--- config.mk ---
export PLATFORM = asap7
export DESIGN_NAME = mux4_rr_arbiter_flat
export DESIGN_NICKNAME = d
export VERILOG_FILES = /design/src/rtl/mux4_rr_arbiter_if.sv /design/src/rtl/mux4_rr_arbiter.sv /design/src/flat_wrapper.sv
export SDC_FILE = /design/constraint.sdc
export NUM_CORES = 1
export LEC_CHECK = 0
export BUFFER_PORTS_ARGS = -buffer_cell BUFx2_ASAP7_75t_R
export CAP_MARGIN = 20
export CORE_AREA = 1 1 7.8 8
export CORNER = TC
export CTS_BUF_LIST = BUFx8_ASAP7_75t_R
export DETAILED_ROUTE_END_ITERATION = 6
export DIE_AREA = 0 0 8.8 9
export PLACE_DENSITY = 0.65
export SLEW_MARGIN = 40
export SYNTH_ARGS = -nofsm -noshare
export SYNTH_HDL_FRONTEND = slang
export SYNTH_SLANG_ARGS = --single-unit
--- constraint.sdc ---
# times in ps, capacitances in fF
create_clock -name clk -period 660 [get_ports clk]
set_input_delay 33 -clock clk [delete_from_list [all_inputs] [get_ports clk]]
set_output_delay 33 -clock clk [all_outputs]
set_load 0.5 [all_outputs]
--- src/rtl/mux4_rr_arbiter_if.sv ---
// Bundle of request, source-data and arbitrated-output signals shared by the
// four requesters, the round-robin arbiter and the downstream consumer.
interface mux4_rr_arbiter_if #(
  parameter int n = 3
);
  logic [3:0]   req;
  logic [n-1:0] x;
  logic [n-1:0] y;
  logic [n-1:0] a;
  logic [n-1:0] b;
  logic [3:0]   gnt;
  logic [1:0]   sel;
  logic [n-1:0] f;
  logic         f_valid;
  logic         busy;

  modport master (
    output req, x, y, a, b,
    input  gnt, sel, f, f_valid, busy
  );

  modport slave (
    input  req, x, y, a, b,
    output gnt, sel, f, f_valid, busy
  );
endinterface

--- src/rtl/mux4_rr_arbiter.sv ---
// Round-robin arbiter that time-shares one registered 4:1 mux among four
// requesters, with a bounded hold time whenever another requester is waiting.
module mux4_rr_arbiter #(
  parameter int n        = 3,
  parameter int HOLD_MAX = 4
) (
  input  logic              clk,
  input  logic              reset,
  mux4_rr_arbiter_if.slave  bus
);

  localparam int HW = $clog2(HOLD_MAX + 1);

  typedef enum logic {
    IDLE,
    GRANT
  } state_t;

  state_t       state, state_n;
  logic [3:0]   gnt, gnt_n;
  logic [1:0]   sel, sel_n;
  logic [1:0]   ptr, ptr_n;
  logic [n-1:0] f, f_n;
  logic         f_valid, f_valid_n;
  logic [HW-1:0] hold_cnt, hold_n;

  logic [n-1:0] data_sel;
  logic [3:0]   others;
  logic [2:0]   idle_pick;
  logic [2:0]   next_pick;
  logic         release_now;

  // Returns {found, index} of the first set bit of r scanning start, start+1, ... mod 4.
  function automatic logic [2:0] pick(input logic [3:0] r, input logic [1:0] start);
    logic [2:0] res;
    logic [1:0] k;
    res = 3'b000;
    for (int i = 3; i >= 0; i--) begin
      k = start + 2'(i);
      if (r[k]) res = {1'b1, k};
    end
    return res;
  endfunction

  always_comb begin
    data_sel = bus.x;
    case (sel)
      2'd0: data_sel = bus.x;
      2'd1: data_sel = bus.y;
      2'd2: data_sel = bus.a;
      2'd3: data_sel = bus.b;
      default: data_sel = bus.x;
    endcase
  end

  always_ff @(posedge clk or posedge reset) begin
    if (reset) begin
      state    <= IDLE;
      gnt      <= 4'b0000;
      sel      <= 2'd0;
      ptr      <= 2'd0;
      f        <= '0;
      f_valid  <= 1'b0;
      hold_cnt <= '0;
    end else begin
      state    <= state_n;
      gnt      <= gnt_n;
      sel      <= sel_n;
      ptr      <= ptr_n;
      f        <= f_n;
      f_valid  <= f_valid_n;
      hold_cnt <= hold_n;
    end
  end

  always_comb begin
    state_n     = state;
    gnt_n       = gnt;
    sel_n       = sel;
    ptr_n       = ptr;
    f_n         = f;
    f_valid_n   = f_valid;
    hold_n      = hold_cnt;
    others      = bus.req & ~(4'b0001 << sel);
    idle_pick   = pick(bus.req, ptr);
    next_pick   = pick(others, sel + 2'd1);
    release_now = !bus.req[sel] || ((hold_cnt == HW'(HOLD_MAX)) && (|others));

    case (state)
      IDLE: begin
        f_valid_n = 1'b0;
        if (idle_pick[2]) begin
          state_n = GRANT;
          gnt_n   = 4'b0001 << idle_pick[1:0];
          sel_n   = idle_pick[1:0];
          hold_n  = HW'(1);
        end
      end

      GRANT: begin
        // A preempted owner still transfers its final word on the handoff edge.
        if (bus.req[sel]) begin
          f_n       = data_sel;
          f_valid_n = 1'b1;
        end else begin
          f_valid_n = 1'b0;
        end

        if (release_now) begin
          ptr_n = sel + 2'd1;
          if (next_pick[2]) begin
            gnt_n  = 4'b0001 << next_pick[1:0];
            sel_n  = next_pick[1:0];
            hold_n = HW'(1);
          end else begin
            state_n = IDLE;
            gnt_n   = 4'b0000;
            hold_n  = '0;
          end
        end else if (hold_cnt < HW'(HOLD_MAX)) begin
          hold_n = hold_cnt + HW'(1);
        end
      end

      default: begin
        state_n = IDLE;
        gnt_n   = 4'b0000;
      end
    endcase
  end

  assign bus.gnt     = gnt;
  assign bus.sel     = sel;
  assign bus.f       = f;
  assign bus.f_valid = f_valid;
  assign bus.busy    = (state == GRANT);

endmodule

--- src/flat_wrapper.sv ---
// flat-port wrapper written by rule: the top's interface ports become plain ports
module mux4_rr_arbiter_flat 
#(
  parameter int n        = 3,
  parameter int HOLD_MAX = 4
)
  (clk, reset, bus_req, bus_x, bus_y, bus_a, bus_b, bus_gnt, bus_sel, bus_f, bus_f_valid, bus_busy);
  mux4_rr_arbiter_if #(.n(n)) bus_i ();
  input  logic clk;
  input  logic reset;
  input wire logic [$bits(bus_i.req)-1:0] bus_req;
  input wire logic [$bits(bus_i.x)-1:0] bus_x;
  input wire logic [$bits(bus_i.y)-1:0] bus_y;
  input wire logic [$bits(bus_i.a)-1:0] bus_a;
  input wire logic [$bits(bus_i.b)-1:0] bus_b;
  output wire logic [$bits(bus_i.gnt)-1:0] bus_gnt;
  output wire logic [$bits(bus_i.sel)-1:0] bus_sel;
  output wire logic [$bits(bus_i.f)-1:0] bus_f;
  output wire logic [$bits(bus_i.f_valid)-1:0] bus_f_valid;
  output wire logic [$bits(bus_i.busy)-1:0] bus_busy;
  assign bus_i.req = bus_req;
  assign bus_i.x = bus_x;
  assign bus_i.y = bus_y;
  assign bus_i.a = bus_a;
  assign bus_i.b = bus_b;
  assign bus_gnt = bus_i.gnt;
  assign bus_sel = bus_i.sel;
  assign bus_f = bus_i.f;
  assign bus_f_valid = bus_i.f_valid;
  assign bus_busy = bus_i.busy;
  mux4_rr_arbiter #(.n(n), .HOLD_MAX(HOLD_MAX)) u_core (.clk(clk), .reset(reset), .bus(bus_i));
endmodule
==> out/metrics.cfg, run 1 <==
[synth]
ys_seq_area_frac=0.3430
avgSynthCellArea_sq_um=0.1187
netlist_area_sq_um=17.69
ys_types=30
synthTopCellsByCount=AO21x1, INVx1, DFFASRHQNx1
async_flop_share=1.000
ys_ff_latch=16
synth_warnings=1
yosys.area_share.simple=0.2284
yosysMostFrequentCell=AO21x1
synth.top_cell.area_share=0.3430
ys_top_cells_by_area=DFFASRHQNx1, AO21x1, NAND2x1, INVx1, AND2x2
synth_comb_area_leader=compound AO/OA/AOI/OAI gates
synth_ff_type=DFFASRHQNx1
synthXorXnorAreaFrac=0.01896
synth_compound_area_frac=0.3067
synthAdderAreaFrac=0
synth_top_cell_by_area=DFFASRHQNx1
syn_inst=149

[worst_setup_path]
worstReg2RegStart=u_core.bus.sel[1]
ff2ff_setup_slack_ps=256
cp-end-kind=register
arrival_ps=430
r2r_cells=7
cpPeakStageDelay_ps=100
cp_num_cells=7
crit_type=reg2reg
critPathBufInv=1
cp.required_ps=686
cp_slowest_cell=DFFASRHQNx1
critPathLaunchType=register
r2r-end=u_core.bus.gnt[1]
crit_family=compound AO/OA/AOI/OAI gates
crit_fanout=15
cp_cell_sequence=INVx1 -> OA211x2 -> AO21x1 -> XNOR2x1 -> OAI22x1 -> AOI221x1 -> AOI21x1

[sta]
tns_ps=0
hold_viol=0
max_slew_margin=0.5821
period_share=0.6127
finClkSkew_ps=1.555
tightest_slew_ps=133.7
fmax_ghz=2.473
period_minus_slack_ps=404.4
setup_violations=0
setup_slack_ps=255.6
maxSlewViolCount=0
rsz0062_at_grt=no

[clocking]
hold_buffers=0
clock_sinks=16
cts_root_buf=BUFx8
cts_tree=built
cts_buffers=3
h-tree-depth=1
path_clk_slew_ps=13
postCtsSetupBuffers=0
cts_buffer_depth=2
clk_latency_ps=44
post_cts.resized_instances=0

[hold_path]
hold_class=in2async

[final_layout]
drive_gt1_frac=0.3457
nNetsFinal=208
syn_to_final_growth_pct=23.08
antennaDiodeCount=0
fill_cells=243

[route]
finalWirelength_microns=347
top_layer=M5
vias=1413
wl_m4_microns=23
drt-m2-wl_microns=133
drc_errors=0
ant_nets=0
wl_per_cell_microns=1.458
drt_first_pass_iters=4
drt_iter0_markers=11
m3_wirelength_microns=164
via_per_inst=5.937

[die]
row_count=25
fp.dieH_microns=9
die_w_microns=8.800
initial_utilization=0.3882
die_area_sq_um=79.20
coreArea_sq_um=45.56
io_pins=29

[pwr]
cellLeakagePower_nw=14.21
vdd_ir_drop_max_v=0.001755
powerDensity_nw_per_um2=10940

[grt]
grt_pass1_vias=1323
grt_pass1_wl_microns=571
grt_overflow=0
grt_max_degree=17
grt_use_total=0.05735

[placement]
io_buffers=28
dp_hpwl_microns=281.3
gp_congestion=0.4832
preCtsSetupSlack_ps=247.1

[run]
maxCapViolCount=0

[run_status]
status=finished clean

-- worst max path at each step --
stage	start	endpoint	slack, ps
after floorplan	u_core.bus.sel[1]	u_core.bus.gnt[1]	345
after global placement	u_core.bus.sel[1]	u_core.bus.gnt[1]	260
after detailed placement	u_core.bus.sel[1]	u_core.bus.gnt[1]	247
after CTS	u_core.bus.sel[1]	u_core.bus.gnt[1]	254
after global routing	u_core.bus.sel[1]	u_core.bus.gnt[1]	237
final	u_core.bus.sel[1]	u_core.bus.gnt[1]	256
-- layer usage --
metal | global-route usage | vias to the layer above
M7 | 0 | -
M6 | 0 | 0
M5 | 0.03993 | 0
M4 | 0.01042 | 23
M3 | 0.1078 | 85
M2 | 0.1245 | 740
M1 | - | 565
-- flip-flops by register name, summed over array words and instances (netlist names) --
register and count:
u_core.bus.sel 2, u_core.bus.gnt 4, u_core.bus.f 3, u_core.bus.busy 1, u_core.ptr 2, u_core.bus.f_valid 1
u_core.hold_cnt 3
-- metrics by stage --
stage / std cells / total power, mW / hold WS [ps] / utilization / area [sq um]
6_report: 238 / 0.2381 / 20.26 / 0.4778 / 21.77
5_1_grt: 238 / 0.2480 / 25.50 / 0.4778 / 21.77
4_1_cts: 238 / 0.2393 / 21.75 / 0.4778 / 21.77
3_5_place_dp: 235 / 0.2145 / 59.33 / 0.4662 / 21.24
3_3_place_gp: 235 / 0.2120 / 58.32 / 0.4662 / 21.24
2_1_floorplan: 164 / 0.1953 / 44.33 / - / 18.34
-- where the power goes --
group	internal [mW]	switching [mW]	leakage, nW
sequential	0.0509	0.0183	2.82
clock	0.0154	0.00891	0.716
combinational	0.0770	0.0675	10.7
total	0.143	0.0948	14.2
-- worst reg2reg max path: cells and delay by family (launching register included) --
family / cells / stage delay [ps]
AO/OA/AOI/OAI: 5 / 187
XOR/XNOR: 1 / 36
buffers and inverters: 1 / 64
flip-flops: 1 / 100
-- cell usage in the layout, fill, tap and decap left out, types with 2 or more instances in the layout --
cell / synthesis / routed
OR2x2: 5 / 5
OR3x1: 4 / 4
DFFASRHQNx1: 16 / 16
INVx2: 3 / 3
OA21x2: 7 / 7
AND2x2: 10 / 10
AND3x1: 3 / 3
AND4x1: 2 / 2
AO32x1: 4 / 4
NOR2x1: 4 / 4
NAND2x1: 12 / 12
BUFx8: 0 / 3
BUFx2: 5 / 28
OA211x2: 5 / 5
INVx1: 23 / 23
AO21x1: 30 / 30
TIEHIx1: 1 / 16
AOI22x1: 2 / 2
-- cell families (layout without fill, tap and decap cells) --
| kind of cell | Yosys count | after routing |
|---|---|---|
| buf+inv | 33 | 57 |
| simple gates | 44 | 44 |
| flops | 16 | 16 |
| other cells | 1 | 16 |
| compound gates | 53 | 53 |
| xor+xnor | 2 | 2 |
-- layout make-up --
class / count / area [sq um] / area share
well taps: 50 / 1.458 / 0.06698
flip-flops and latches: 16 / 6.065 / 0.2786
inverters: 26 / 1.181 / 0.05425
repair buffers: 28 / 2.041 / 0.09377
tie cells: 16 / 0.6998 / 0.03215
multi-input cells: 99 / 9.798 / 0.4501
clock buffers: 3 / 0.5249 / 0.02411
No activity file was read; power rests on OpenSTA's default activity.
==> run 2, diff against run 1 <==
- PLACE_DENSITY: 0.65 -> 0.68
- clock period: 660 -> 360 ps (I/O delays scaled with it)
==> run 2 against run 1 <==
Core utilization increased by 1.5 points. Non-clock buffer count increased by 6. Via count increased by 1.6%. Largest cell class unchanged.
==> out/metrics.cfg, run 2 (synthesis gave the netlist of run 1 again) <==
[run_status]
status=finished clean

[pwr]
p_int_mw=0.2835  ; +98%
pwr-share-seq=0.252  ; -0.039
sw_frac_of_total=0.3851  ; -0.01303
p_comb_frac=0.627  ; +0.020
p_clk_frac=0.121  ; +0.019
cellLeakagePower_nw=15.15  ; +6.6%
p_sw_mw=0.1776  ; +87%
vdd_ir_drop_max_v=0.003564  ; +100%
powerDensity_nw_per_um2=20520  ; +88%

[sta]
period_share=0.9449  ; +0.3322
hold_viol=0  ; unchanged
max_slew_margin=0.5581  ; -0.02398
fmax_ghz=2.940  ; +19%
rsz0062_at_grt=no
tightest_slew_ps=141.4  ; +7.673 ps
tns_ps=0  ; unchanged
finClkSkew_ps=1.346  ; -0.2081 ps
setup_violations=0  ; unchanged
period_minus_slack_ps=340.1  ; -64.21 ps
maxSlewViolCount=0  ; unchanged

[clocking]
post_cts.resized_instances=0  ; unchanged
postCtsSetupBuffers=0  ; unchanged
clk_latency_ps=44  ; about the same
cts_buffers=3  ; unchanged
cts_tree=built
cts_root_buf=BUFx8
clock_sinks=16  ; unchanged
path_clk_slew_ps=14  ; about the same
h-tree-depth=1  ; unchanged
hold_buffers=0  ; unchanged
cts_buffer_depth=2  ; unchanged

[worst_setup_path]
ff2ff_setup_slack_ps=20  ; -236 ps
cp_cell_sequence=BUFx3 -> AND2x2 -> AO21x1 -> AO21x1 -> NAND2x2 -> OAI22x1 -> BUFx3 -> NAND2x1 -> OA21x2
cp-end-kind=register
cp.required_ps=387  ; -299 ps
cpPeakStageDelay_ps=77  ; -23 ps
critPathBufInv=2  ; +1
crit_family=compound AO/OA/AOI/OAI gates
crit_fanout=8  ; -7
cp_slowest_cell=DFFASRHQNx1
critPathLaunchType=register
crit_type=reg2reg
arrival_ps=367  ; -63 ps

[route]
drc_errors=0  ; unchanged
finalWirelength_microns=350  ; +0.86%
drt_first_pass_iters=2  ; -2
drt_iter0_markers=59  ; +48
via_per_inst=5.861  ; -1.3%
vias=1436  ; +1.6%
ant_nets=0  ; unchanged
wl_per_cell_microns=1.429  ; -2.0%

[final_layout]
multiInputGateArea_sq_um=9.798  ; unchanged
max_flop_register=u_core.bus.gnt
seqCellArea_sq_um=6.065  ; unchanged
fill_cells=249  ; +2.5%
drive_gt1_frac=0.3692  ; +0.02349
antennaDiodeCount=0  ; unchanged
top_regs=u_core.bus.gnt (4), u_core.bus.f (3), u_core.hold_cnt (3)
final_cell_mix=AO21x1, BUFx2, INVx1
nNetsFinal=214  ; +2.9%
final_common_cell=AO21x1
syn_to_final_growth_pct=27.04
fin_area_sq_um=22.47  ; +3.2%
largest_register_ffs=4  ; unchanged

[hold_path]
hold_class=in2async

[die]
fp.dieH_microns=9  ; unchanged
coreArea_sq_um=45.56  ; unchanged
initial_utilization=0.3882  ; unchanged
row_count=25  ; unchanged
die_area_sq_um=79.20  ; unchanged
io_pins=29  ; unchanged
die_w_microns=8.800  ; unchanged

[placement]
io_buffers=28  ; unchanged
gp_congestion=0.5022  ; +3.9%
placed_area_sq_um=21.77  ; +2.5%
dp_hpwl_microns=277.8  ; -1.2%

[grt]
grt_pass1_vias=1315  ; -0.60%
grt_pass1_wl_microns=599  ; +4.9%
grt_max_degree=17  ; unchanged
grt_overflow=0  ; unchanged
grt_use_total=0.05966  ; +0.002316

[run]
maxCapViolCount=0  ; unchanged

run 2: path summary, 6_finish.rpt:
check,start,end,cells after the start
max reg2reg,u_core.bus.sel[1],u_core.bus.gnt[3],9
min,reset,u_core.hold_cnt[2],2
max,u_core.bus.sel[1],u_core.bus.gnt[3],9
min reg2reg,u_core.bus.gnt[1],u_core.bus.gnt[1],1
max in group asynchronous,reset,u_core.bus.gnt[3],2
min in group clk,bus_a[0],u_core.bus.f[0],4
run 2: metrics by stage:
step / instances / worst slack [ps] / hold WS, ps / utilization / power [mW]
after global routing: 245 / 4.676 / 9.948 / 0.4931 / 0.4813
after global placement: 241 / 27.89 / 54.79 / 0.4778 / 0.4058
after detailed placement: 241 / 22.64 / 56.02 / 0.4778 / 0.4069
after CTS: 245 / 19.67 / 6.859 / 0.4931 / 0.4629
final: 245 / 19.85 / 5.124 / 0.4931 / 0.4611
after floorplan: 164 / 44.90 / 29.33 / - / 0.3581
run 2: routing by layer:
| layer | routed length (microns) | GRT usage | up-vias |
|---|---|---|---|
| M1 | - | - | 578 |
| M2 | 146 | 0.1400 | 760 |
| M3 | 158 | 0.1082 | 74 |
| M4 | 25 | 0.01146 | 24 |
| M5 | 19 | 0.03375 | 0 |
| M6 | 0 | 0 | 0 |
| M7 | 0 | 0 | - |
run 2: power by group through the flow:
| stage | clock network, mW | logic (mW) | registers [mW] |
|---|---|---|---|
| after floorplan | 0 | 0.244 | 0.114 |
| after global placement | 0 | 0.289 | 0.117 |
| after detailed placement | 0 | 0.290 | 0.117 |
| after CTS | 0.0564 | 0.290 | 0.116 |
| after global routing | 0.0578 | 0.305 | 0.119 |
| final | 0.0558 | 0.289 | 0.116 |
run 2: final cells by class:
class,instances,share of cell area
clock buffer,4,0.03115
sequential,16,0.2700
timing repair buffer,34,0.1142
tap,50,0.06489
inverter,26,0.05256
tie,16,0.03115
multi-input combinational,99,0.4361
==> run 3, diff against run 2 <==
- HOLD_SLACK_MARGIN: unset -> 10.0
==> run 3 against run 2 <==
Total power hardly changed. Clock power hardly changed. Register-to-register slack hardly changed. Largest cell class unchanged. Cell count is 0.41% higher. Highest routed layer unchanged. Worst hold slack better by 18 ps. Non-clock buffer count is 1 higher. Clock-buffer cell count stayed put. Design area is 0.32% higher.
==> out/metrics.cfg, run 3 (synthesis gave the netlist of run 1 again) <==
[route]
drt_first_pass_iters=2  ; unchanged
wl_per_cell_microns=1.423  ; -0.41%
drt_iter0_markers=48  ; -19%
via_per_inst=5.894  ; +0.56%
ant_nets=0  ; unchanged
wl_m4_microns=27  ; +8.0%
vias=1450  ; +0.97%
drc_errors=0  ; unchanged
drt-m2-wl_microns=146  ; unchanged
m3_wirelength_microns=157  ; -0.63%
finalWirelength_microns=350  ; unchanged

[pwr]
sw_frac_of_total=0.3851  ; about the same
cellLeakagePower_nw=15.22  ; +0.45%
p_int_mw=0.2837  ; about the same
power_mw=0.4613  ; about the same
p_sw_mw=0.1777  ; about the same
p_clk_frac=0.121  ; about the same
powerDensity_nw_per_um2=20470  ; -0.27%
p_comb_frac=0.627  ; about the same
pwr-share-seq=0.252  ; about the same
vdd_ir_drop_max_v=0.003564  ; about the same

[hold_path]
hold_class=in2async

[grt]
grt_max_degree=17  ; unchanged
grt_overflow=0  ; unchanged
grt_pass1_wl_microns=602  ; +0.50%
grt_pass1_vias=1330  ; +1.1%
grt_use_total=0.05994  ; +0.0002792

[clocking]
clk_latency_ps=44  ; about the same
clock_sinks=16  ; unchanged
path_clk_slew_ps=14  ; about the same
cts_buffer_depth=2  ; unchanged
cts_buffers=3  ; unchanged
cts_tree=built
cts_root_buf=BUFx8
h-tree-depth=1  ; unchanged
postCtsSetupBuffers=0  ; unchanged

[worst_setup_path]
cp_cell_sequence=BUFx3 -> AND2x2 -> AO21x1 -> AO21x1 -> NAND2x2 -> OAI22x1 -> BUFx3 -> NAND2x1 -> OA21x2
critPathLaunchType=register
crit_fanout=8  ; unchanged
arrival_ps=367  ; about the same
worstReg2RegStart=u_core.bus.sel[1]
crit_type=reg2reg
cp.required_ps=387  ; about the same
cp-end-kind=register
cp_slowest_cell=DFFASRHQNx1
setup.worst_path.start=u_core.bus.sel[1]
cpPeakStageDelay_ps=77  ; about the same

[sta]
max_slew_margin=0.5556  ; -0.002587
finClkSkew_ps=1.323  ; -0.02353 ps
rsz0062_at_grt=no
tns_ps=0  ; unchanged
hold_viol=0  ; unchanged
period_minus_slack_ps=340.1  ; -0.07000 ps
setup_violations=0  ; unchanged
fmax_ghz=2.941  ; about the same
period_share=0.9447  ; about the same
maxSlewViolCount=0  ; unchanged
tightest_slew_ps=142.2  ; +0.8279 ps

[final_layout]
antennaDiodeCount=0  ; unchanged
max_flop_register=u_core.bus.gnt
final_cell_mix=AO21x1, BUFx2, INVx1
fill_cells=250  ; +0.40%
drive_gt1_frac=0.3724  ; +0.003218
final_common_cell=AO21x1
syn_to_final_growth_pct=27.45
nNetsFinal=215  ; +0.47%
largest_register_ffs=4  ; unchanged
final_util=0.4947  ; +0.001600
top_regs=u_core.bus.gnt (4), u_core.bus.f (3), u_core.hold_cnt (3)
stdcell_count=246  ; +0.41%

[run]
maxCapViolCount=0  ; unchanged

[die]
die_w_microns=8.800  ; unchanged
die_area_sq_um=79.20  ; unchanged
initial_utilization=0.3882  ; unchanged
row_count=25  ; unchanged
io_pins=29  ; unchanged
coreArea_sq_um=45.56  ; unchanged
fp.dieH_microns=9  ; unchanged

[placement]
io_buffers=28  ; unchanged
dp_hpwl_microns=277.8  ; unchanged
gp_congestion=0.5022  ; unchanged
placed_cells=241  ; unchanged

[run_status]
status=finished clean

==> run 3: metal layers <==
metal  vias up  track usage  part of all wire
M6           0            0                 0
M5           0      0.03375             0.054
M7           -            0                 0
M2         765       0.1404              0.42
M1         580            -                 -
M3          81       0.1090              0.45
M4          24      0.01146             0.077
==> run 3: area by class of cell <==
| cell class | instances | area [sq um] | share of cell area |
|---|---|---|---|
| multi-input cells | 99 | 9.798 | 0.4347 |
| flip-flops and latches | 16 | 6.065 | 0.2691 |
| repair buffers | 35 | 2.639 | 0.1171 |
| well taps | 50 | 1.458 | 0.06468 |
| inverters | 26 | 1.181 | 0.05239 |
| clock buffers | 4 | 0.6998 | 0.03105 |
| tie cells | 16 | 0.6998 | 0.03105 |
==> run 3: repair_timing <==
item,CTS,global route
setup endpoints to repair,0,0
endpoints found under the hold margin,16,0
gates resized for setup,0,0
hold buffers,1,0
==> run 3: through the flow <==
stage               instance area [sq um]  hold slack, ps  setup WS [ps]
floorplan                           18.34           29.33          44.90
global placement                    21.77           54.79          27.89
detailed placement                  21.77           56.02          22.64
CTS                                 22.54           23.58          19.67
global route                        22.54           28.12          4.676
finish                              22.54           22.73          19.92
==> run 3: power by group through the flow <==
stage	Sequential, mW	Combinational [mW]	Clock [mW]
after global routing	0.119	0.305	0.0578
final	0.116	0.289	0.0557
after CTS	0.116	0.290	0.0564
after global placement	0.117	0.289	0
after floorplan	0.114	0.244	0
after detailed placement	0.117	0.290	0
==> run 3: worst paths after layout <==
path / endpoint / slack, ps / cells after the start
max: u_core.bus.gnt[3] / 20 / 9
min: u_core.hold_cnt[2] / 23 / 3
max reg2reg: u_core.bus.gnt[3] / 20 / 9
min reg2reg: u_core.bus.gnt[1] / 59 / 1
max in group asynchronous: u_core.bus.gnt[3] / 310 / 3
min in group clk: u_core.bus.f[0] / 41 / 4
==> run 3: worst max-delay path, delay by kind of cell, from the launching register on <==
| family | cells | cell delay (ps) |
|---|---|---|
| AO/OA/AOI/OAI | 4 | 114 |
| flip-flops | 1 | 77 |
| AND/OR/NAND/NOR | 3 | 69 |
| buffers and inverters | 2 | 63 |
